===== config.mk =====
export PLATFORM = ihp-sg13g2
export DESIGN_NAME = mem_arbiter
export DESIGN_NICKNAME = d
export VERILOG_FILES = /design/src/rtl/mem_arbiter.sv
export SDC_FILE = /design/constraint.sdc
export NUM_CORES = 1
export LEC_CHECK = 0
export BUFFER_PORTS_ARGS = -buffer_cell sg13g2_buf_2
export CAP_MARGIN = 30
export CELL_PAD_IN_SITES_DETAIL_PLACEMENT = 1
export CELL_PAD_IN_SITES_GLOBAL_PLACEMENT = 1
export CORE_MARGIN = 20
export CORE_UTILIZATION = 32
export DETAILED_ROUTE_END_ITERATION = 12
export GPL_ROUTABILITY_DRIVEN = 1
export PLACE_DENSITY = 0.87
export SKIP_CTS_REPAIR_TIMING = 1
export SLEW_MARGIN = 10
export SYNTH_ARGS = -nofsm -noshare
export SYNTH_HDL_FRONTEND = slang
export SYNTH_SLANG_ARGS = --single-unit

===== constraint.sdc =====
create_clock -name clk -period 1.04 [get_ports clk]
set_input_delay 0.052 -clock clk [delete_from_list [all_inputs] [get_ports clk]]
set_output_delay 0.052 -clock clk [all_outputs]
set_load 0.01 [all_outputs]

===== src/rtl/mem_arbiter.sv =====
// Two-port to one-port memory arbiter: merges instruction refill and data ports
// onto one shared REQ/VALID memory port, round-robin or fixed data priority.
module mem_arbiter #(
    parameter int unsigned FIXED_PRIO = 0
) (
    input  logic        clk,
    input  logic        res,
    input  logic        instr_req,
    input  logic [31:0] instr_adr,
    output logic        instr_valid,
    output logic [31:0] instr_read,
    input  logic        data_req,
    input  logic        data_we,
    input  logic [3:0]  data_be,
    input  logic [31:0] data_adr,
    input  logic [31:0] data_wdata,
    output logic        data_valid,
    output logic [31:0] data_read,
    output logic        mem_req,
    output logic        mem_we,
    output logic [3:0]  mem_be,
    output logic [31:0] mem_adr,
    output logic [31:0] mem_wdata,
    input  logic        mem_valid,
    input  logic [31:0] mem_rdata
);

    typedef enum logic [1:0] {
        IDLE,
        BUSY_I,
        BUSY_D
    } state_t;

    typedef enum logic {
        PORT_I,
        PORT_D
    } port_t;

    state_t state;
    port_t  last;
    logic   start_i;
    logic   start_d;

    assign instr_read  = mem_rdata;
    assign data_read   = mem_rdata;
    // Valids are gated by res so nothing completes in the reset cycle.
    assign instr_valid = !res && mem_valid && (state == BUSY_I);
    assign data_valid  = !res && mem_valid && (state == BUSY_D);

    // A grant happens from IDLE, or as a direct hand-over to the other port on completion;
    // the completing port's own req is stale in that cycle and is not looked at.
    always_comb begin
        start_i = 1'b0;
        start_d = 1'b0;
        case (state)
            IDLE: begin
                if (instr_req && data_req) begin
                    if (FIXED_PRIO != 0 || last == PORT_I) begin
                        start_d = 1'b1;
                    end else begin
                        start_i = 1'b1;
                    end
                end else begin
                    start_i = instr_req;
                    start_d = data_req;
                end
            end
            BUSY_I:  start_d = mem_valid && data_req;
            BUSY_D:  start_i = mem_valid && instr_req;
            default: begin
                start_i = 1'b0;
                start_d = 1'b0;
            end
        endcase
    end

    always_ff @(posedge clk) begin
        if (res) begin
            state     <= IDLE;
            last      <= PORT_D;
            mem_req   <= 1'b0;
            mem_we    <= 1'b0;
            mem_be    <= '0;
            mem_adr   <= '0;
            mem_wdata <= '0;
        end else if (start_i) begin
            state     <= BUSY_I;
            last      <= PORT_I;
            mem_req   <= 1'b1;
            mem_we    <= 1'b0;
            mem_be    <= '1;
            mem_adr   <= instr_adr;
            mem_wdata <= '0;
        end else if (start_d) begin
            state     <= BUSY_D;
            last      <= PORT_D;
            mem_req   <= 1'b1;
            mem_we    <= data_we;
            mem_be    <= data_be;
            mem_adr   <= data_adr;
            mem_wdata <= data_wdata;
        end else if (state != IDLE && mem_valid) begin
            state   <= IDLE;
            mem_req <= 1'b0;
        end
    end

endmodule


===== ihp-sg13g2_excerpts/config.mk =====
# Some lines of ihp-sg13g2/config.mk
# A value set with ?= is a default, which the design's own settings replace.
export DONT_USE_CELLS += \
sg13g2_lgcp_1 \
sg13g2_sighold \
sg13g2_slgcp_1 \
sg13g2_dfrbp_2
export IO_PLACER_V ?= Metal2
export IO_PLACER_H ?= Metal3
export MIN_ROUTING_LAYER    ?= Metal2
export MAX_ROUTING_LAYER    ?= Metal5

===== ihp-sg13g2_excerpts/tech.lef =====
# Some lines of ihp-sg13g2/lef/sg13g2_tech.lef
LAYER Metal1
  TYPE ROUTING ;
  DIRECTION HORIZONTAL ;
  PITCH 0.42 ;
  WIDTH 0.16 ;
END Metal1
LAYER Metal2
  TYPE ROUTING ;
  DIRECTION VERTICAL ;
  PITCH 0.48 ;
  WIDTH 0.20 ;
END Metal2
LAYER Metal3
  TYPE ROUTING ;
  DIRECTION HORIZONTAL ;
  PITCH 0.42 ;
  WIDTH 0.20 ;
END Metal3
LAYER Metal4
  TYPE ROUTING ;
  DIRECTION VERTICAL ;
  PITCH 0.48 ;
  WIDTH 0.20 ;
END Metal4
LAYER Metal5
  TYPE ROUTING ;
  DIRECTION HORIZONTAL ;
  PITCH 0.42 ;
  WIDTH 0.20 ;
END Metal5
# Some lines of ihp-sg13g2/lef/sg13g2_stdcell.lef
SITE CoreSite
  CLASS CORE ;
  SIZE 0.48 BY 3.78 ;
END CoreSite

===== ihp-sg13g2_excerpts/setRC.tcl =====
# Some lines of ihp-sg13g2/setRC.tcl
# Resistance in kohm and capacitance in pF, per um of wire. Final timing uses extracted values instead.
set_layer_rc -layer Metal2 -resistance 2.53519E-03 -capacitance 1.69121E-04
set_layer_rc -layer Metal3 -resistance 1.54329E-03 -capacitance 1.82832E-04
set_layer_rc -layer Metal4 -resistance 6.31424E-04 -capacitance 1.66454E-04
set_layer_rc -layer Metal5 -resistance 6.84051E-04 -capacitance 8.57431E-05
set_wire_rc -signal -resistance 2.07259E-03 -capacitance 1.73072E-04
set_wire_rc -clock -resistance 2.48603E-03 -capacitance 1.44812E-04

===== ihp-sg13g2_excerpts/cells.lib =====
/* Parts of the Liberty data used for synthesis and timing (excerpt, values as in the source).
   Cells: for some kinds of gate, the type with the most instances after synthesis (run 1). It also
   covers part of the worst setup path after synthesis (run 1). Some of that path's arcs have their
   delay table, in full. Of an arc's conditions, only those that set its delay on the path are kept.
   The other tables are samples, cut to their first index points. Everything else is left out. */
/* ihp-sg13g2/lib/sg13g2_stdcell_typ_1p20V_25C.lib */
library (sg13g2_stdcell_typ_1p20V_25C) {
  delay_model : table_lookup;
  capacitive_load_unit (1,pf);
  leakage_power_unit : "1pW";
  time_unit : "1ns";
  voltage_unit : "1V";
  input_threshold_pct_fall : 50;
  input_threshold_pct_rise : 50;
  nom_temperature : 25;
  nom_voltage : 1.2;
  output_threshold_pct_fall : 50;
  output_threshold_pct_rise : 50;
  slew_lower_threshold_pct_fall : 20;
  slew_lower_threshold_pct_rise : 20;
  slew_upper_threshold_pct_fall : 80;
  slew_upper_threshold_pct_rise : 80;
  operating_conditions (sg13g2_stdcell_typ_1p20V_25C) {
    process : 1;
    temperature : 25;
    voltage : 1.2;
  }
  power_lut_template (POWER_7x7ds1) {
    variable_1 : input_transition_time;
    variable_2 : total_output_net_capacitance;
  }
  lu_table_template (TIMING_DELAY_7x7ds1) {
    variable_1 : input_net_transition;
    variable_2 : total_output_net_capacitance;
  }
  power_lut_template (passive_POWER_7x1ds1) {
    variable_1 : input_transition_time;
  }
  cell (sg13g2_a21oi_1) {
    area : 9.072;
    cell_leakage_power : 114.477;
    pin (Y) {
      direction : "output";
      function : "!((A1*A2)+B1)";
      internal_power () {
        related_pin : "B1";
        rise_power (POWER_7x7ds1) {
          index_1 ("0.0186, 0.0966");
          index_2 ("0.001, 0.0234");
          values ( \
            "0.00220478, 0.00264468", \
            "0.00214634, 0.00240001" \
          );
        }
      }
    }
    pin (A1) {
      direction : "input";
      capacitance : 0.00301392;
    }
    pin (A2) {
      direction : "input";
      capacitance : 0.00304949;
    }
    pin (B1) {
      direction : "input";
      capacitance : 0.00287829;
    }
  }
  cell (sg13g2_a221oi_1) {
    area : 14.5152;
    pin (Y) {
      direction : "output";
      function : "!((A1*A2)+(B1*B2)+C1)";
      timing () {
        related_pin : "B1";
        timing_sense : negative_unate;
        timing_type : combinational;
        when : "(A1 * !A2 * B2 * !C1)";
        cell_rise (TIMING_DELAY_7x7ds1) {
          index_1 ("0.0186, 0.0966, 0.174, 0.3294, 0.6408, 1.263, 2.5074");
          index_2 ("0.001, 0.0234, 0.039, 0.0648, 0.108, 0.18, 0.3");
          values ( \
            "0.0954356, 0.296232, 0.433787, 0.660945, 1.04095, 1.67418, 2.72955", \
            "0.122105, 0.32595, 0.464102, 0.691878, 1.0722, 1.70558, 2.76193", \
            "0.141586, 0.351917, 0.490416, 0.718543, 1.0994, 1.73289, 2.78956", \
            "0.169938, 0.40228, 0.54362, 0.772564, 1.15366, 1.78748, 2.84372", \
            "0.207464, 0.48954, 0.64349, 0.881386, 1.26593, 1.90095, 2.95675", \
            "0.254606, 0.618826, 0.801697, 1.06937, 1.4767, 2.12261, 3.17955", \
            "0.323366, 0.80188, 1.03714, 1.36095, 1.83484, 2.5348, 3.6255" \
          );
        }
      }
    }
    pin (A1) {
      direction : "input";
      capacitance : 0.00296655;
    }
    pin (A2) {
      direction : "input";
      capacitance : 0.00300247;
    }
    pin (B1) {
      direction : "input";
      capacitance : 0.00292453;
    }
    pin (B2) {
      direction : "input";
      capacitance : 0.00302059;
    }
    pin (C1) {
      direction : "input";
      capacitance : 0.0028559;
    }
  }
  cell (sg13g2_buf_1) {
    area : 7.2576;
    cell_leakage_power : 110.317;
    pin (X) {
      direction : "output";
      function : "A";
    }
    pin (A) {
      direction : "input";
      capacitance : 0.00226339;
    }
  }
  cell (sg13g2_buf_4) {
    area : 14.5152;
    pin (X) {
      direction : "output";
      function : "A";
      timing () {
        related_pin : "A";
        timing_sense : positive_unate;
        timing_type : combinational;
        cell_rise (TIMING_DELAY_7x7ds1) {
          index_1 ("0.0186, 0.0966, 0.174, 0.3294, 0.6408, 1.263, 2.5074");
          index_2 ("0.001, 0.0936, 0.156, 0.2592, 0.432, 0.72, 1.2");
          values ( \
            "0.0708627, 0.146472, 0.190494, 0.262318, 0.382614, 0.582578, 0.915767", \
            "0.112562, 0.189354, 0.233147, 0.305124, 0.425221, 0.625319, 0.958699", \
            "0.142069, 0.221334, 0.264958, 0.336668, 0.456993, 0.657009, 0.989728", \
            "0.186016, 0.270647, 0.313167, 0.384914, 0.504516, 0.704125, 1.03711", \
            "0.250398, 0.343617, 0.387176, 0.458528, 0.576566, 0.774763, 1.10751", \
            "0.343592, 0.452729, 0.497676, 0.567669, 0.685707, 0.882699, 1.21466", \
            "0.476174, 0.609273, 0.659483, 0.731131, 0.84833, 1.04444, 1.3752" \
          );
        }
      }
    }
    pin (A) {
      direction : "input";
      capacitance : 0.00370215;
    }
  }
  cell (sg13g2_dfrbpq_1) {
    area : 48.9888;
    cell_leakage_power : 510.516;
    pin (Q) {
      direction : "output";
      function : "IQ";
    }
    pin (CLK) {
      direction : "input";
      capacitance : 0.00276968;
      internal_power () {
        rise_power (passive_POWER_7x1ds1) {
          index_1 ("0.0186, 0.0966, 0.174");
          values ( \
            "0.0110468, 0.0106605, 0.0106869" \
          );
        }
      }
    }
    pin (D) {
      direction : "input";
      capacitance : 0.00141962;
    }
    pin (RESET_B) {
      direction : "input";
      capacitance : 0.00508666;
    }
    ff (IQ,IQN) {
      clear : "RESET_B'";
      clocked_on : "CLK";
      next_state : "D";
    }
  }
  cell (sg13g2_nand2_1) {
    area : 7.2576;
    cell_leakage_power : 81.2456;
    pin (Y) {
      direction : "output";
      function : "!(A*B)";
    }
    pin (A) {
      direction : "input";
      capacitance : 0.00288593;
    }
    pin (B) {
      direction : "input";
      capacitance : 0.00297812;
    }
  }
  cell (sg13g2_nor2b_2) {
    area : 12.7008;
    pin (Y) {
      direction : "output";
      function : "!(A+!B_N)";
      timing () {
        related_pin : "A";
        timing_sense : negative_unate;
        timing_type : combinational;
        cell_fall (TIMING_DELAY_7x7ds1) {
          index_1 ("0.0186, 0.0966, 0.174, 0.3294, 0.6408, 1.263, 2.5074");
          index_2 ("0.001, 0.0468, 0.078, 0.1296, 0.216, 0.36, 0.6");
          values ( \
            "0.0200522, 0.0762119, 0.112291, 0.171912, 0.271965, 0.438044, 0.715133", \
            "0.0392955, 0.122412, 0.161426, 0.222074, 0.321781, 0.488043, 0.765435", \
            "0.0494213, 0.157155, 0.202748, 0.268606, 0.370846, 0.537196, 0.814311", \
            "0.06187, 0.209249, 0.267419, 0.347226, 0.46118, 0.633665, 0.911071", \
            "0.0779327, 0.285803, 0.365152, 0.469308, 0.611523, 0.81034, 1.10478", \
            "0.0969394, 0.391791, 0.504998, 0.648573, 0.839886, 1.09313, 1.44283", \
            "0.116019, 0.526807, 0.692118, 0.90115, 1.1668, 1.51546, 1.96978" \
          );
        }
      }
    }
    pin (A) {
      direction : "input";
      capacitance : 0.00567165;
    }
    pin (B_N) {
      direction : "input";
      capacitance : 0.00268047;
    }
  }
  cell (sg13g2_nor3_1) {
    area : 9.072;
    cell_leakage_power : 95.0841;
    pin (Y) {
      direction : "output";
      function : "!(A+B+C)";
    }
    pin (A) {
      direction : "input";
      capacitance : 0.00301098;
    }
    pin (B) {
      direction : "input";
      capacitance : 0.00302226;
    }
    pin (C) {
      direction : "input";
      capacitance : 0.00289876;
    }
  }
}

Cells and area after synthesis (run 1), for the excerpt's cell types
- instances and area (cell ; number ; area of all instances (um2)):
    dfrbpq_1 ; 73 ; 3576.2
    buf_1 ; 70 ; 508.0
    a21oi_1 ; 67 ; 607.8
    nand2_1 ; 67 ; 486.3
    nor3_1 ; 10 ; 90.7
    a221oi_1 ; 1 ; 14.5
    buf_4 ; 1 ; 14.5
    nor2b_2 ; 1 ; 12.7
    other types (13) ; 112 ; 1239.8
    total ; 402 ; 6550.6

Worst setup path after synthesis (run 1), arc by arc
OpenSTA, ideal clock, no wires.
- path kind: register -> register
- launch clock arrival: 0.0000 ns
- arcs (cell ; arc ; edges ; slew at the input (ns) ; fanout ; load capacitance (pF) ; arc delay (ns) ; arrival at the output (ns)):
    dfrbpq_1 ; CLK->Q ; rise->rise ; 0.0000 ; 6 ; 0.0212 ; 0.2061 ; 0.2061
    nor2b_2 ; A->Y ; rise->fall ; 0.0947 ; 3 ; 0.0083 ; 0.0520 ; 0.2581
    a221oi_1 ; B1->Y ; fall->rise ; 0.0347 ; 1 ; 0.0039 ; 0.1267 ; 0.3848
    buf_4 ; A->X ; rise->rise ; 0.1181 ; 9 ; 0.0232 ; 0.1394 ; 0.5242
    or2_1 ; B->X ; rise->rise ; 0.0441 ; 1 ; 0.0087 ; 0.0860 ; 0.6102
    buf_8 ; A->X ; rise->rise ; 0.0460 ; 7 ; 0.0379 ; 0.0837 ; 0.6938
    buf_8 ; A->X ; rise->rise ; 0.0334 ; 10 ; 0.0296 ; 0.0742 ; 0.7681
    a21oi_1 ; B1->Y ; rise->fall ; 0.0288 ; 1 ; 0.0014 ; 0.0262 ; 0.7942
- data arrival time: 0.7942 ns
- required time: 0.9178 ns
- path slack: 0.1235 ns

==> results.txt, run 1 <==
The flow ran to the end, but the final reports show violations. The checks that failed: hold timing, fanout limit, setup timing. In this run the tool buffered the top-level ports with 177 buffer cells. The analysis attributes to net switching a power of 0.001691 W. The most common cell in the synthesized netlist is sg13g2_dfrbpq_1. The critical path is of the flip-flop to flip-flop type.

The synthesized netlist devotes 17.34% of its cell area to simple gates. In this run the standard cell core region covers 0.01994 mm². The largest family of logic cells by synthesized area is simple AND/OR/NAND/NOR gates. Across the whole layout, storage elements account for 0.003580 mm². For the number of antenna violations at the first check in global routing, the log shows 0.

Setup repair after global routing could not meet its margin everywhere. In this run the tightest slew margin relative to its limit is 93.18%. The synthesized netlist devotes 15.08% of its cell area to compound gates. Summing the sequential cell areas from Yosys gives 54.59% of the chip area. Once the floorplan was initialized, standard cells occupied 32.86% of the core. The most used flip-flop cell after synthesis is sg13g2_dfrbpq_1.

For the maximum achievable frequency, the log shows 914.7 MHz. The logs give 0.007198 W for the cell internal power dissipation and 1 for the synthesis warning total. The biggest area contributor in the post-synthesis netlist is sg13g2_dfrbpq_1.

Number of fill cells in the layout: 1,315. The cell area after layout is 0.01093 mm², and the largest net degree at the start of global routing is 17. CTS saw 73 sinks. STA classifies the critical path endpoint as a flip-flop.

The net count of the finished layout was 861. The areal power density over the cells came out at 813.3 mW/mm². The worst setup path is launched from a flip-flop. Detailed-route wire length: 22,260 µm. The synthesized netlist occupies a cell area of 0.006552 mm². The floorplan step defined a die boundary enclosing 0.03352 mm².

The largest buffer count on any clock path is 2. Mean cell area of the mapped netlist: 16.30 µm². At the worst endpoint, the required time is 1200 ps.

The floorplan has 37 rows. The run gives 46.8% as the fraction of power consumed by sequential logic. The fraction of power consumed by the clock network came out at 37.1%. Setup violations remaining at the end of the flow were counted as 19. The synthesized netlist devotes 0% of its cell area to XOR and XNOR gates. After detailed routing, the average wire length per cell comes to 30.57 µm.

Net switching is 19.03% of the power. Summed over all layers, the global routing overflow is 0. Of the cells placed in the final design, the portion with a size suffix greater than 1 is 34.20%. The logs give 1 for the number of max-fanout violations in the final report and 616 for the placed cell count. The run gives 26,470 µm as the wire length of the first global-routing pass. Summing all multi-input logic gate instances after layout gives 0.002146 mm².

The die is 183.1 µm wide. Time the worst path needs with I/O delays and setup: 1093 ps. Sorting the synthesized cells by area gives the leading types as sg13g2_dfrbpq_1 (55%), sg13g2_a21oi_1 (9.3%), sg13g2_buf_1 (7.8%), sg13g2_nand2_1 (7.4%), sg13g2_nand3b_1 (6.4%). The routed layout has 3,890 vias.

Slack of the critical path: -53.22 ps. VDD sags by at most 0.008162 V. The final-layout worst hold slack was -38.80 ps; the routed via count divided by cell count was 5.343.

The total I/O pin count is 274. Ranked by instance count, the synthesized netlist is headed by sg13g2_dfrbpq_1 (73), sg13g2_buf_1 (70), sg13g2_a21oi_1 (67), sg13g2_nand2_1 (67), sg13g2_nand3b_1 (33). At the end of routability-driven placement, the weighted congestion stood at 0.5866.

In this run the static leakage power is 590.1 nW. The power share of the combinational group was 16.1%; the transition time of the tightest slew-check pin was 171.0 ps. The via count of the first global-routing pass is 3,694. The max-slew violation total from the final report came out at 0. TritonCTS built the clock tree.

After detailed routing, the number of remaining DRC violations is 0. The count of cells in the finished layout, fillers not included, comes to 728. For the detailed placer's ending HPWL, the log shows 15,050 µm. Clock tree root buffer cell: sg13g2_buf_8. Compared with the post-synthesis result, the final layout area differs by 66.82%. The largest fanout on the critical path works out to 7. Across the run, the number of max-cap violations was 0. Counting flops and latches in the post-synthesis netlist gives 73. The global router's overall resource usage is 7.138%. The number of different library cells in the post-synthesis netlist was 21; the post-detailed-route count of antenna-violating nets was 0. The violation count after the first detailed-routing iteration was 239; the H-tree depth was 4. The top-area cell type share of the netlist area came out at 54.59%. For the antenna diode count, the log shows 0. Clock latency on the worst-skew pair, taken at its later pin, is 290 ps. The hold violation total from the final report is 5. In the synthesized netlist, mux cells make up 0% of the area.

The TritonCTS buffer count came out at 17. After layout, the worst path uses 105.1% of the clock period. Synthesis handed over a netlist of 402 instances.

Type of the tightest min-delay check: primary input to flip-flop. In the final timing run, aggregate negative setup slack is -350.0 ps. The final worst clock skew was 6.727 ps. At the worst endpoint, the arrival time is 1250 ps. In this run the vertical extent of the chip is 183.1 µm. The first TritonRoute pass finished after 4 iterations. The inserted tap cell count was 0. Clock slew at the register clock pins of the worst setup and hold paths: 30 ps.

Summing all placed instances gives a cell area of 0.008542 mm².
-- worst paths after layout --
path / to / from / slack, ps / cells after the start
max reg2reg: mem_adr[22] / state[1] / -50 / 8
min reg2reg: mem_wdata[10] / mem_wdata[10] / 290 / 2
min: mem_adr[24] / res / -40 / 2
max: mem_adr[22] / state[1] / -50 / 8
-- power by group through the flow --
| stage | sequential, W | combinational (W) | clock, W |
|---|---|---|---|
| floorplan | 0.00421 | 0.000555 | 0 |
| global placement | 0.00417 | 0.00102 | 0 |
| detailed placement | 0.00418 | 0.00106 | 0 |
| CTS | 0.00415 | 0.00107 | 0.00335 |
| global route | 0.00417 | 0.00154 | 0.00349 |
| finish | 0.00416 | 0.00143 | 0.00330 |
-- final cells by class --
cell class,instances,area share (%)
clock buffer,17,6.856
clock inverter,7,0.3486
inverter,4,0.1992
multi-input combinational,228,19.64
sequential,73,32.75
tie,73,4.847
timing repair buffer,326,35.36
-- flip-flops by register name, summed over array words and instances, names as in the netlist --
register / cells
state: 2
mem_req: 1
mem_wdata: 32
mem_we: 1
last: 1
mem_be: 4
mem_adr: 32
-- per-layer routing --
metal	vias up	part of all wire [%]	wire, µm	global-route usage (%)
Metal5	-	0	0	0
Metal4	0	3.3	738	0.2151
Metal3	126	39	8712	11.48
Metal2	1821	58	12810	17.57
Metal1	1943	-	-	-
-- cells by family after synthesis --
kind of cell | count (synthesis)
other | 1
buffers and inverters | 100
AO/OA/AOI/OAI | 102
flip-flops | 73
AND/OR/NAND/NOR | 126
-- critical path, cell delays in order, from the launching register on --
cell	delay, ps
sg13g2_dfrbpq_2	200
sg13g2_nor2b_2	40
sg13g2_a221oi_1	170
sg13g2_buf_2	140
sg13g2_buf_2	80
sg13g2_buf_8	80
sg13g2_buf_2	90
sg13g2_a22oi_1	80
sg13g2_a21oi_1	80
-- per-stage QoR --
stage               power, W  hold WS [ps]  util, %  setup WS, ps
floorplan           0.004764         153.0        -         123.5
global placement    0.005196         104.1    42.73        -59.35
detailed placement  0.005247         104.1    42.84        -137.8
CTS                 0.008574        -100.4    46.79        -153.5
global route        0.009195        -31.70    54.82        -177.1
finish              0.008889        -38.80    54.82        -53.22
-- placed cells by master, fill, tap and decap left out, types with 10 or more instances in the layout --
| cell | Yosys | layout |
|---|---|---|
| sg13g2_buf_2 | 20 | 194 |
| sg13g2_buf_1 | 70 | 30 |
| sg13g2_dfrbpq_1 | 73 | 71 |
| sg13g2_dlygate4sd3_1 | 0 | 73 |
| sg13g2_nor3_1 | 10 | 10 |
| sg13g2_tiehi | 1 | 73 |
| sg13g2_a22oi_1 | 32 | 32 |
| sg13g2_nand3b_1 | 33 | 33 |
| sg13g2_nand2_1 | 67 | 64 |
| sg13g2_inv_1 | 4 | 11 |
| sg13g2_a21oi_1 | 67 | 65 |
| sg13g2_buf_8 | 5 | 21 |
| sg13g2_buf_16 | 0 | 19 |
Note: power is estimated with default switching activity, not from simulation.
==> run 2, diff against run 1 <==
--- a/config.mk
+++ b/config.mk
@@ -13,6 +13,7 @@
 export CORE_UTILIZATION = 32
 export DETAILED_ROUTE_END_ITERATION = 12
 export GPL_ROUTABILITY_DRIVEN = 1
+export GPL_TIMING_DRIVEN = 0
 export PLACE_DENSITY = 0.87
 export SKIP_CTS_REPAIR_TIMING = 1
 export SLEW_MARGIN = 10
==> results.txt, run 2 (synthesized netlist as in run 1, its figures left out) <==
The run finished, with violations left. The checks that failed: hold timing, fanout limit, setup timing. The worst setup path category is flip-flop to flip-flop. Detailed placement finished with a half-perimeter wire length of 19,770 µm. TritonCTS built the clock tree. The detailed-route wire length was 29,960 µm; the transition time of the tightest slew-check pin was 195.2 ps. The DRC violation count after routing is 0. Counting cells, the worst reg-to-reg path comes to 9. The analysis attributes to net switching a power of 0.001895 W. The clock tree root buffer cell is sg13g2_buf_8.

The startpoint identified for the worst register-to-register timing path is state[1]. The first detailed-routing pass took 4 iterations. The number of max-fanout violations in the final report was 1. Across the placement rows, the number of tap cells is 0. First element of the critical path: state[1]. The logs give -13.60 ps for the final-layout worst hold slack and 0.003580 mm² for the flip-flop and latch area. The hold violation total from the final report was 3; the arrival time at the worst endpoint was 1350 ps. The total I/O pin count is 274, and the maximum vdd drop is 0.02222 V. The final worst clock skew was 5.219 ps. The largest registers in the layout are mem_adr (32), mem_wdata (32), mem_be (4). Setup repair after global routing could not meet its margin everywhere. Across every metal layer, demand over resource in global routing totals 9.106%. Including well taps, the total number of placed cells is 744. Fraction of layout cells with a size suffix above 1: 38.34%. In this run the worst hold path is classified as primary input to flip-flop. The placer's final routability congestion estimate is 0.6062. The average detailed-routed wire length per instance came out at 34.92 µm. The number of antenna violations at the first check in global routing was 0. The floorplan die area was 0.03352 mm²; the worst relative slew slack was 92.22%. The run gives -149.1 ps as the slack of the critical path. The clock slew at the register clock pins of the worst setup and hold paths works out to 30 ps. The library cells used most frequently in the layout, excluding fill and tap cells, are sg13g2_buf_2 (255), sg13g2_buf_1 (84), sg13g2_dlygate4sd3_1 (78), sg13g2_tiehi (73), sg13g2_dfrbpq_1 (71).

The hold-critical path depth was 3; the initial cell density of the core was 32.86%. The run gives 1200 ps as the required time reported for the critical path endpoint. The first routing iteration left 254 violations. The source of the worst hold timing path is instr_adr[5]. The floorplan has 37 rows. The height of the die works out to 183.1 µm. The area growth from synthesis to layout is 89.64%. Along the worst path, the maximum fanout reaches 8. The worst path uses 114.3% of the clock period. The multi-input gate area in the final layout is 0.002199 mm², and the maximum achievable frequency is 841.0 MHz. The path with the worst hold slack has its endpoint at mem_adr[5].

The run gives 1,311 as the number of fill cells in the layout. The library cell used most frequently in the layout, excluding fill and tap cells, is sg13g2_buf_2. STA classifies the critical path endpoint as a flip-flop. The longest clock path from root to sink contains 2 buffers. The run gives 0 as the max-slew violation total from the final report. Combinational logic is responsible for 19.6% of the overall power. Largest net degree at the start of global routing: 17. The cell internal power dissipation was 0.007423 W.

The logs give 33,120 µm for the wire length of the first global-routing pass and 290 ps for the clock latency at the later pin of the worst-skew pair. The floorplan step set the die width to 183.1 µm. Per report_power, the clock group accounts for 35.7% of the total. 0 antenna diodes ended up in the layout. Summed over all nets, wire length on Metal4 after detailed routing comes to 1304 µm.

The routed design could run at a clock period as short as 1189 ps. Summed over all layers, the global routing overflow is 0. The core box area came out at 0.01994 mm². The count of cells in the finished layout, fillers not included, comes to 858. The run gives 0 as the number of violations of the max-capacitance limit. The setup check on the worst reg-to-reg path leaves a slack of -150 ps. Summing over every cut layer, the via total after detailed routing is 4,674. After detailed routing, the Metal3 layer carries 11,150 µm of wire. The tools report the TritonCTS buffer count as 17. The share of total power dissipated in sequential elements is 44.6%. Of the total power, the share spent switching nets is 20.33%. The routed via count divided by cell count came out at 5.448. The H-tree was split into 4 levels. For this design the ratio of total power to cell area is 750.0 mW/mm². The net count of the finished layout came out at 991. In this run the static leakage power is 502.4 nW. The total of endpoints with negative setup slack in the final report is 66.

Startpoint class of the critical path: a flip-flop. The detail route stage leaves a number of antenna-violating nets equal to 0. The sink count of the clock tree was 73; the count of buffers from port buffering was 241.

The detailed-routing wirelength on Metal2 was 17,500 µm. The via count of the first global-routing pass is 4,089. The endpoint identified for the worst register-to-register timing path is mem_wdata[21]. Setup total negative slack on the finished layout was measured at -5959 ps.
[run 2: changes by cell type in the layout (fill, tap and decap cells not counted), sizes merged]
cell,delta
buf,+125
dlygate4sd3,+5
[run 2: critical path, cell delays in order (launching register included)]
cell and delay [ps]:
sg13g2_dfrbpq_2 210, sg13g2_nor2b_2 100, sg13g2_a221oi_1 100, sg13g2_buf_4 110, sg13g2_buf_16 80, sg13g2_or2_1 120
sg13g2_buf_8 100, sg13g2_buf_8 80, sg13g2_buf_16 80, sg13g2_a21oi_1 80
[run 2: area by class of cell]
| cell class | instances | area share (%) |
|---|---|---|
| Timing Repair Buffer | 361 | 34.77 |
| Sequential cell | 73 | 28.81 |
| Multi-Input combinational cell | 228 | 17.70 |
| Buffer | 95 | 7.944 |
| Clock buffer | 17 | 6.031 |
| Tie cell | 73 | 4.264 |
| Clock inverter | 7 | 0.3067 |
| Inverter | 4 | 0.1752 |
[run 2: worst max-delay path by stage]
stage	to	slack, ps	cells after the start
global placement	mem_adr[6]	-40	6
global route	mem_adr[14]	-210	8
floorplan	mem_wdata[22]	120	7
finish	mem_wdata[21]	-150	9
CTS	mem_wdata[15]	-450	8
detailed placement	mem_adr[14]	-440	8
[run 2: metal layers]
| layer | vias to the layer above | global-route usage (%) | share of wire, % |
|---|---|---|---|
| Metal1 | 2208 | - | - |
| Metal2 | 2293 | 24.41 | 58 |
| Metal3 | 169 | 13.33 | 37 |
| Metal4 | 4 | 0 | 4.4 |
| Metal5 | - | 0 | 0.017 |
[run 2: metrics by stage]
stage,util [%],total power [W],cell area (µm²),hold WS (ps),setup slack (ps)
finish,62.32,0.009319,12430,-13.60,-149.1
floorplan,-,0.004764,7074,153.0,123.5
detailed placement,47.50,0.005399,9471,225.4,-437.3
global route,62.32,0.009608,12430,-4.262,-212.9
global placement,46.45,0.005293,9261,220.7,-39.21
CTS,51.45,0.008737,10260,-90.35,-451.0
[run 2: power by group through the flow]
stage | clock network, W | registers (W) | logic (W)
after CTS | 0.00336 | 0.00415 | 0.00123
after global placement | 0 | 0.00417 | 0.00112
after global routing | 0.00349 | 0.00417 | 0.00195
final | 0.00333 | 0.00416 | 0.00183
after floorplan | 0 | 0.00421 | 0.000555
after detailed placement | 0 | 0.00418 | 0.00122
==> run 3, diff against run 2 <==
--- a/config.mk
+++ b/config.mk
@@ -16,6 +16,7 @@
 export GPL_TIMING_DRIVEN = 0
 export PLACE_DENSITY = 0.87
 export SKIP_CTS_REPAIR_TIMING = 1
+export SKIP_LAST_GASP = 1
 export SLEW_MARGIN = 10
 export SYNTH_ARGS = -nofsm -noshare
 export SYNTH_HDL_FRONTEND = slang
==> results.txt, run 3 (synthesized netlist as in run 1, its figures left out) <==
Slack of the critical path: -141.8 ps. In this run the count of I/O pins placed on the die edge is 274. After floorplanning, the core was sized to cover 0.01994 mm². In this run switching power makes up 20.39% of total power. The global router's overall resource usage is 9.106%, and the height of the die is 183.1 µm.

After detailed routing, the average wire length per cell comes to 34.86 µm. Worst relative slew slack: 91.55%. The clock slew at the register clock pins of the worst setup and hold paths came out at 30 ps. For this block, the initial DRC count from the detailed router was 262. The run gives 858 as the number of standard cells in the layout, taps in and fillers out.

TritonCTS built the clock tree. The number of fill cells in the layout came out at 1,312. At the end of the flow, the number of nets in the layout was 991. Cell internal power was estimated by the tool at 0.007420 W.

The number of max-fanout violations in the final report is 1. The count of buffers from port buffering was 241. The critical path contains buffers and inverters numbering 5 combined. The run gives 0.01242 mm² as the cell area after layout. The slowest stage of the critical path belongs to the cell sg13g2_dfrbpq_2. Combinational logic burns 19.6% of the power. Type of the tightest min-delay check: primary input to flip-flop.

The analysis attributes to net switching a power of 0.001900 W. Hold violation total from the final report: 3. The library cells used most frequently in the layout, excluding fill and tap cells, are sg13g2_buf_2 (255), sg13g2_buf_1 (84), sg13g2_dlygate4sd3_1 (78), sg13g2_tiehi (73), sg13g2_dfrbpq_1 (71).

The placed instances occupy a cell area of 0.009471 mm². For the number of violations of the max-capacitance limit, the log shows 0. Data on the critical path is required at its endpoint by 1210 ps.

Cells with a size suffix above 1 make up 38.34% of the layout. The number of antenna diodes in the final layout is 0. The first detailed-routing pass ran for 4 iterations. The DRC violation count after routing is 0, and the placer's final routability congestion estimate is 0.6062. Entering global routing, the biggest net connects 17 pins. Using the TritonRoute via totals, the vias-per-cell ratio works out to 5.395. The number of antenna violations at the first check in global routing came out at 0. The run gives 19,770 µm as the detailed placer's ending HPWL. For the worst setup path, the data arrival time is 1350 ps. Setup repair after global routing could not meet its margin everywhere. The first global-routing pass estimated 33,120 µm of wire. The signal on the critical path passes through nor2b_2 > a221oi_1 > buf_4 > buf_16 > or2_1 > buf_8 > buf_8 > buf_16 > a21oi_1.

The checks that failed: hold timing, fanout limit, setup timing. The transition time of the tightest slew-check pin is 211.9 ps, and the total of endpoints with negative setup slack in the final report is 67. For the TritonCTS buffer count, the log shows 17.

The detailed-route wire length is 29,910 µm. Among cell families on the critical path, the largest total delay comes from buffers and inverters. In this run the core area contains 37 standard-cell rows.

On the worst path, the slowest cell contributes a delay of 210 ps. In the final layout, the registers with the most flip-flops are mem_adr (32), mem_wdata (32), mem_be (4). The worst setup path is of the flip-flop to flip-flop kind. In this run the horizontal extent of the chip is 183.1 µm. For this floorplan the total number of well-tap instances is 0. The logs give -437.3 ps for the setup slack after placement and 62.27% for the final core utilization.

The time the worst path needs with I/O delays and setup is 1182 ps. The clock net in this run drives a total of 73 sinks. Of the total power, the clock network draws 35.8%.

In this run the clock root is driven by a sg13g2_buf_8. For the max-slew violation total from the final report, the log shows 0. The via count of the first global-routing pass was 4,089; the fraction of power consumed by sequential logic was 44.6%.

STA classifies the critical path startpoint as a flip-flop. The run gives 4 as the H-tree depth. The clock latency at the later pin of the worst-skew pair is 300 ps, and the fraction of the cycle the final worst path needs is 113.6%. Based on the critical path, the design can be clocked at up to 846.2 MHz.

The total overflow left after global routing is 0. The total leakage power was 502.5 nW. In this run the remaining antenna-violating nets after routing total 0. The areal power density over the cells was 750.7 mW/mm²; the largest fanout on the critical path was 8.

The maximum vdd drop is 0.02210 V. The vias after detailed routing was 4,629; the floorplan die area was 0.03352 mm². The run finished, with violations left. The most frequent standard cell in the layout excluding fill and tap cells was sg13g2_buf_2. The worst setup path is captured at a flip-flop. Between clock sinks in the finished design, the worst skew comes to 5.367 ps.

The clock passes through at most 2 buffers. The initial cell density of the core was 32.86%. The final-layout worst hold slack was -14.25 ps. The tools report the placed cell count as 744. Area overhead of the layout relative to synthesis: 89.50%.
run 3: stage by stage:
step	total power [W]	setup TNS (ps)
2_1_floorplan	0.004764	0
3_3_place_gp	0.005293	-901.3
3_5_place_dp	0.005399	-25250
4_1_cts	0.008737	-26490
5_1_grt	0.009604	-11250
6_report	0.009320	-5937
run 3: routing by layer:
metal | GRT usage, % | routed length, µm
Metal2 | 24.41 | 17570
Metal3 | 13.33 | 11130
Metal4 | 0 | 1216
Metal5 | 0 | 0
run 3: final cells by class:
type,instances,area (µm²),area share (%)
inverters,4,21.77,0.1754
repair buffers,361,4311,34.72
tie cells,73,529.8,4.267
clock buffers,17,749.3,6.035
plain buffers,95,987.0,7.950
flip-flops and latches,73,3580,28.83
clock inverters,7,38.10,0.3069
multi-input cells,228,2199,17.71
run 3: worst min-delay path, cell delays in order:
cell and delay [ps]:
sg13g2_buf_2 60, sg13g2_a22oi_1 70, sg13g2_a21oi_1 60
run 3: power by group through the flow:
stage,sequential [W],combinational (W),clock [W]
3_5_place_dp,0.00418,0.00122,0
3_3_place_gp,0.00417,0.00112,0
4_1_cts,0.00415,0.00123,0.00336
5_1_grt,0.00417,0.00194,0.00349
6_report,0.00416,0.00182,0.00334
2_1_floorplan,0.00421,0.000555,0
run 3: path summary, 6_finish.rpt:
kind / from / slack, ps / cells past startpoint / end
setup / recovery: state[1] / -140 / 9 / mem_wdata[14]
hold reg to reg: mem_wdata[23] / 300 / 2 / mem_wdata[23]
hold / removal: instr_adr[5] / -10 / 3 / mem_adr[5]
setup reg to reg: state[1] / -140 / 9 / mem_wdata[14]
